[src/rtl/fpaddsub_arbiter.sv]
// Round-robin arbiter sharing one IEEE fpaddsub among NREQ requesters.
// Define FPADDSUB_ARB_PIPE_EN to register operands ahead of fpaddsub.
module fpaddsub #(
  parameter int LOG_BIT = 6,
  parameter int EXP_BIT = 11
) (
  input  logic [2**LOG_BIT-1:0] a_i,
  input  logic [2**LOG_BIT-1:0] b_i,
  input  logic                  addnot_sub_i,
  output logic [2**LOG_BIT-1:0] y_o
);
  localparam int W  = 2**LOG_BIT;
  localparam int E  = EXP_BIT;
  localparam int M  = W - E - 1;
  localparam int N  = M + 4;
  localparam int XW = E + 2;

  logic          sa, sb, sx, sy, swp, esub, stk, rup, rs;
  logic          nan, inf;
  logic [E-1:0]  ea, eb;
  logic [M-1:0]  fa, fb, fr;
  logic [XW-1:0] ex, ey, d, lz, e_n, e_r;
  logic [N-1:0]  mx, my, sh, nrm;
  logic [N:0]    sum;
  logic [M+1:0]  rnd;

  always_comb begin
    sa = a_i[W-1];
    ea = a_i[W-2:M];
    fa = a_i[M-1:0];
    sb = b_i[W-1] ^ ~addnot_sub_i;
    eb = b_i[W-2:M];
    fb = b_i[M-1:0];
    swp = {eb, fb} > {ea, fa};
    sx = swp ? sb : sa;
    sy = swp ? sa : sb;
    ex = {2'b0, swp ? eb : ea};
    ey = {2'b0, swp ? ea : eb};
    mx = {ex != '0, swp ? fb : fa, 3'b000};
    my = {ey != '0, swp ? fa : fb, 3'b000};
    // subnormals share the exponent of the smallest normal
    if (ex == '0) ex = XW'(1);
    if (ey == '0) ey = XW'(1);
    d = ex - ey;
    if (d >= XW'(N)) begin
      sh  = '0;
      stk = |my;
    end else begin
      sh  = my >> d;
      stk = |(my & ~({N{1'b1}} << d));
    end
    sh[0] = sh[0] | stk;
    esub = sx ^ sy;
    sum = esub ? {1'b0, mx} - {1'b0, sh}
               : {1'b0, mx} + {1'b0, sh};
    lz = XW'(N);
    for (int i = 0; i < N; i++)
      if (sum[i]) lz = XW'(N - 1 - i);
    if (sum[N]) begin
      nrm = sum[N:1] | {{(N-1){1'b0}}, sum[0]};
      e_n = ex + XW'(1);
    end else begin
      if (lz >= ex) lz = ex - XW'(1);
      nrm = sum[N-1:0] << lz;
      e_n = ex - lz;
    end
    rup = nrm[2] & (nrm[1] | nrm[0] | nrm[3]);
    rnd = {1'b0, nrm[N-1:3]} + (M+2)'(rup);
    if (rnd[M+1]) begin
      e_r = e_n + XW'(1);
      fr  = rnd[M:1];
    end else begin
      e_r = rnd[M] ? e_n : '0;
      fr  = rnd[M-1:0];
    end
    rs  = (sum == '0) ? (sx & sy) : sx;
    nan = (&ea & |fa) | (&eb & |fb) | (&ea & &eb & (sa ^ sb));
    inf = &ea | &eb;
    if (nan)
      y_o = {1'b0, {E{1'b1}}, 1'b1, {(M-1){1'b0}}};
    else if (inf)
      y_o = {(&ea ? sa : sb), {E{1'b1}}, {M{1'b0}}};
    else if (e_r >= XW'({E{1'b1}}))
      y_o = {rs, {E{1'b1}}, {M{1'b0}}};
    else
      y_o = {rs, e_r[E-1:0], fr};
  end
endmodule

module fpaddsub_arbiter #(
  parameter int LOG_BIT = 6,
  parameter int EXP_BIT = 11,
  parameter int NREQ    = 4,
  localparam int W      = 2**LOG_BIT,
  localparam int IDW    = (NREQ > 1) ? $clog2(NREQ) : 1
) (
  input  logic              clk,
  input  logic              rst,
  input  logic [NREQ-1:0]   req_valid,
  output logic [NREQ-1:0]   req_ready,
  input  logic [NREQ*W-1:0] req_a,
  input  logic [NREQ*W-1:0] req_b,
  input  logic [NREQ-1:0]   req_addnot_sub,
  output logic              rsp_valid,
  input  logic              rsp_ready,
  output logic [W-1:0]      rsp_data,
  output logic [IDW-1:0]    rsp_id
);
  logic [IDW-1:0] ptr_q, ptr_d, gnt_idx, rsp_id_q;
  logic           gnt_any, s1_adv, s2_adv, acc;
  logic           rsp_valid_q, mux_add, fp_add;
  logic [W-1:0]   rsp_data_q, mux_a, mux_b;
  logic [W-1:0]   fp_a, fp_b, fp_y;

  always_comb begin
    int j;
    j = 0;
    gnt_any = 1'b0;
    gnt_idx = '0;
    for (int k = 0; k < NREQ; k++) begin
      j = int'(ptr_q) + k;
      if (j >= NREQ) j = j - NREQ;
      if (!gnt_any && req_valid[j]) begin
        gnt_any = 1'b1;
        gnt_idx = IDW'(j);
      end
    end
  end

  assign ptr_d = (gnt_idx == IDW'(NREQ - 1)) ? '0
               : gnt_idx + 1'b1;
  assign mux_a   = req_a[gnt_idx*W +: W];
  assign mux_b   = req_b[gnt_idx*W +: W];
  assign mux_add = req_addnot_sub[gnt_idx];
  assign s2_adv  = !rsp_valid_q || rsp_ready;

`ifdef FPADDSUB_ARB_PIPE_EN
  logic           op_v_q, op_add_q;
  logic [W-1:0]   op_a_q, op_b_q;
  logic [IDW-1:0] op_id_q;
  assign s1_adv = !op_v_q || s2_adv;
  assign fp_a   = op_a_q;
  assign fp_b   = op_b_q;
  assign fp_add = op_add_q;
`else
  assign s1_adv = s2_adv;
  assign fp_a   = mux_a;
  assign fp_b   = mux_b;
  assign fp_add = mux_add;
`endif

  assign acc = !rst && s1_adv && gnt_any;

  always_comb begin
    req_ready = '0;
    if (acc) req_ready[gnt_idx] = 1'b1;
  end

  fpaddsub #(
    .LOG_BIT(LOG_BIT),
    .EXP_BIT(EXP_BIT)
  ) u_fp (
    .a_i         (fp_a),
    .b_i         (fp_b),
    .addnot_sub_i(fp_add),
    .y_o         (fp_y)
  );

  always_ff @(posedge clk) begin
    if (rst) begin
      ptr_q       <= '0;
      rsp_valid_q <= 1'b0;
      rsp_data_q  <= '0;
      rsp_id_q    <= '0;
`ifdef FPADDSUB_ARB_PIPE_EN
      op_v_q      <= 1'b0;
      op_add_q    <= 1'b0;
      op_a_q      <= '0;
      op_b_q      <= '0;
      op_id_q     <= '0;
`endif
    end else begin
      if (acc) ptr_q <= ptr_d;
`ifdef FPADDSUB_ARB_PIPE_EN
      if (s1_adv) begin
        op_v_q <= acc;
        if (acc) begin
          op_a_q   <= mux_a;
          op_b_q   <= mux_b;
          op_add_q <= mux_add;
          op_id_q  <= gnt_idx;
        end
      end
      if (s2_adv) begin
        rsp_valid_q <= op_v_q;
        if (op_v_q) begin
          rsp_data_q <= fp_y;
          rsp_id_q   <= op_id_q;
        end
      end
`else
      if (s2_adv) begin
        rsp_valid_q <= acc;
        if (acc) begin
          rsp_data_q <= fp_y;
          rsp_id_q   <= gnt_idx;
        end
      end
`endif
    end
  end

  assign rsp_valid = rsp_valid_q;
  assign rsp_data  = rsp_data_q;
  assign rsp_id    = rsp_id_q;
endmodule

[config.mk]
export PLATFORM = asap7
export DESIGN_NAME = fpaddsub_arbiter
export DESIGN_NICKNAME = d
export VERILOG_FILES = /design/src/rtl/fpaddsub_arbiter.sv
export SDC_FILE = /design/constraint.sdc
export NUM_CORES = 2
export LEC_CHECK = 0
export BUFFER_PORTS_ARGS = -buffer_cell BUFx2_ASAP7_75t_R
export CORE_MARGIN = 1
export CORE_UTILIZATION = 47
export CORNER = TC
export CTS_CLUSTER_SIZE = 40
export DETAILED_ROUTE_END_ITERATION = 10
export PLACE_DENSITY = 0.73
export SKIP_CTS_REPAIR_TIMING = 1
export SYNTH_ARGS = -nofsm -noshare
export SYNTH_HDL_FRONTEND = slang
export SYNTH_HIERARCHICAL = 1
export SYNTH_MINIMUM_KEEP_SIZE = 0
export SYNTH_SLANG_ARGS = --single-unit
[constraint.sdc]
# times in ps, capacitances in fF
create_clock -name clk -period 5960 [get_ports clk]
set_input_delay 298 -clock clk [delete_from_list [all_inputs] [get_ports clk]]
set_output_delay 298 -clock clk [all_outputs]
set_load 1 [all_outputs]
==> impl_metrics.tcl <==
set metrics [dict create \
    m3_usage_pct 32.81 \
    hold_viol_final 0 \
    ys_ff_latch 69 \
    rows 134 \
    drt-wirelength-per-cell_microns 3.881 \
    cp-start-kind "input pin" \
    violations "max-slew violations" \
    dp_slack_ps 2251 \
    wl_m4_microns 4772 \
    cts_made_buffers 9 \
    chipWidth_microns 38.39 \
    clkTransAtPathRegs_ps 11 \
    cp-startpoint "req_valid[0]" \
    grt_pass1_vias 54090 \
    report.final.slew_viol_count 127 \
    grt.busiest_layer "M2" \
    n_fill_cell 6861 \
    clk_latency_ps 61 \
    clock_sinks 69 \
    wl_m2_microns 6666 \
    place_hpwl_microns 19300 \
    cap_violations 0 \
    worst_pin_slew_ps 447.6 \
    mostFrequentLayoutCell "BUFx2" \
    worstPathMaxFanout 128 \
    synthArstFlopShare_pct 0 \
    fin_nets 6371 \
    fmax_ghz 0.2575 \
    area_delta_synth_final_pct 3.662 \
    grtUsageTotal_pct 18.24 \
    ctsHtreeMaxLevel 3 \
    rsz0062_at_grt "false" \
    status "finished, violations left" \
    final_cell_mix "BUFx2 (593), OA211x2 (513), AO21x1 (488)" \
    die-area_sq_um 1474 \
    worstReg2RegStart "ptr_q[0]$_SDFFE_PP0P_" \
    setup_slack_ps 2077 \
    whs_ps 80.09 \
    hp-start "rsp_data[40]$_SDFFE_PP0P_" \
    ys_types 51 \
    grtUsagem2_pct 37.60 \
    drc 0 \
    grt_start_max_net_pins 195 \
    cp.required_ps 6008 \
    timing.final.crit_period_ps 3883 \
    vias 64473 \
    synth_area_per_cell_sq_um 0.1090 \
    setup_violations 0 \
    synth_warnings 33 \
    syn-num-nets 6235 \
    drive_above_1_share_pct 43.06 \
    synth_cells 5711 \
    fin_setup_tns_ps 0 \
    skew_ps 5.619 \
    hold_path_class "register to register" \
    path_buf_inv 9 \
    ys.flop_type "DFFHQNx1" \
    vias_per_cell 10.42 \
    yosysSeqAreaShare_pct 3.233 \
    die_h_microns 38.39 \
    drt_iter0_drc 2585 \
    netlist_area_sq_um 622.4 \
    grt_pass1_wl_microns 33480 \
    gr-total-overflow 0 \
    diodes 0 \
    start_util_pct 47.34 \
    dr_wl_m3_microns 10190 \
    cts_tree "done" \
    slew_headroom_pct -39.87 \
    arrival_ps 3932 \
    drt_first_pass_iters 6 \
    io-pin-count 594 \
    fin_crit_sh_pct 65.16 \
    cpPeakStageDelay_ps 155 \
    cp_slowest_cell "OAI21x1" \
    final_core_util_pct 49.07 \
    end_kind "register" \
    gp_congestion 0.7452 \
    final_antenna_net_count 0 \
    cts.path.max_buffers 2 \
    m4_usage_pct 9.656 \
    crit_family "simple AND/OR/NAND/NOR gates" \
    core_sq_um 1315 \
    port_buffers 593 \
    cts_root_buf "BUFx8" \
    crit_type "input pin to register" \
    routed_wl_microns 24020 \
]
-- layer usage --
| layer | vias to the layer above | part of all wire, % |
|---|---|---|
| M7 | - | 0.34 |
| M6 | 22 | 0.99 |
| M5 | 107 | 8.6 |
| M4 | 1305 | 20 |
| M3 | 7699 | 42 |
| M2 | 33137 | 28 |
| M1 | 22203 | - |
-- logic make-up after synthesis --
| kind of cell | after synthesis | share of synthesized area, % |
|---|---|---|
| AND/OR/NAND/NOR | 2083 | 31.47 |
| buffers and inverters | 780 | 8.412 |
| AO/OA/AOI/OAI | 2455 | 48.94 |
| XOR/XNOR | 234 | 6.032 |
| adder cells (fa/ha/maj) | 90 | 1.909 |
| flip-flops | 69 | 3.233 |
-- through the flow --
stage	instances	instance area, sq um
finish	6188	645.2
global placement	6168	639.5
CTS	6184	643.4
detailed placement	6168	639.5
floorplan	5711	622.4
global route	6188	645.2
-- state kept, by name, summed over array words and instances (netlist names) --
signal	count
rsp_id	2
rsp_data	64
ptr_q	2
rsp_valid	1
-- worst paths after layout --
kind | end | slack (ps) | cells after the start
setup reg to reg | rsp_data[0]$_SDFFE_PP0P_ | 2261 | 58
hold / removal | rsp_data[40]$_SDFFE_PP0P_ | 80 | 3
setup / recovery | rsp_data[0]$_SDFFE_PP0P_ | 2077 | 59
hold reg to reg | rsp_data[40]$_SDFFE_PP0P_ | 80 | 3
-- area by class of cell --
type	count	area, sq um	area share [%]
multi-input cells	4862	549.9	85.24
clock buffers	13	3.703	0.5740
flip-flops and latches	69	20.12	3.119
well taps	336	9.798	1.519
clock inverters	3	0.2479	0.03842
inverters	259	11.36	1.760
repair buffers	646	50.02	7.753
-- worst min-delay path, stage by stage (launching register included) --
cell and delay, ps:
DFFHQNx1 47, INVx1 10, AO21x1 20, OA21x2 16
-- synthesized netlist by cell type (55+ instances only) --
master	number	area, sq um
AND2x2	367	32.11
AND3x1	291	25.46
AND4x1	152	15.51
AO21x1	489	42.78
AO221x1	71	10.35
AO32x1	68	7.932
AOI211x1	201	35.17
AOI21x1	393	45.84
BUFx2	443	32.29
BUFx3	55	4.811
DFFHQNx1	69	20.12
INVx1	258	11.28
MAJx2	89	11.68
NAND2x1	293	25.63
NOR2x1	129	11.28
NOR3x1	57	9.142
OA211x2	513	59.84
OA21x2	265	27.05
OAI21x1	111	12.95
OR2x2	163	14.26
OR3x1	363	31.76
OR4x1	160	16.33
XNOR2x2	182	29.19
Power is not shown: default switching activity piles up to over one toggle a cycle in this logic, so the estimate is an artifact.
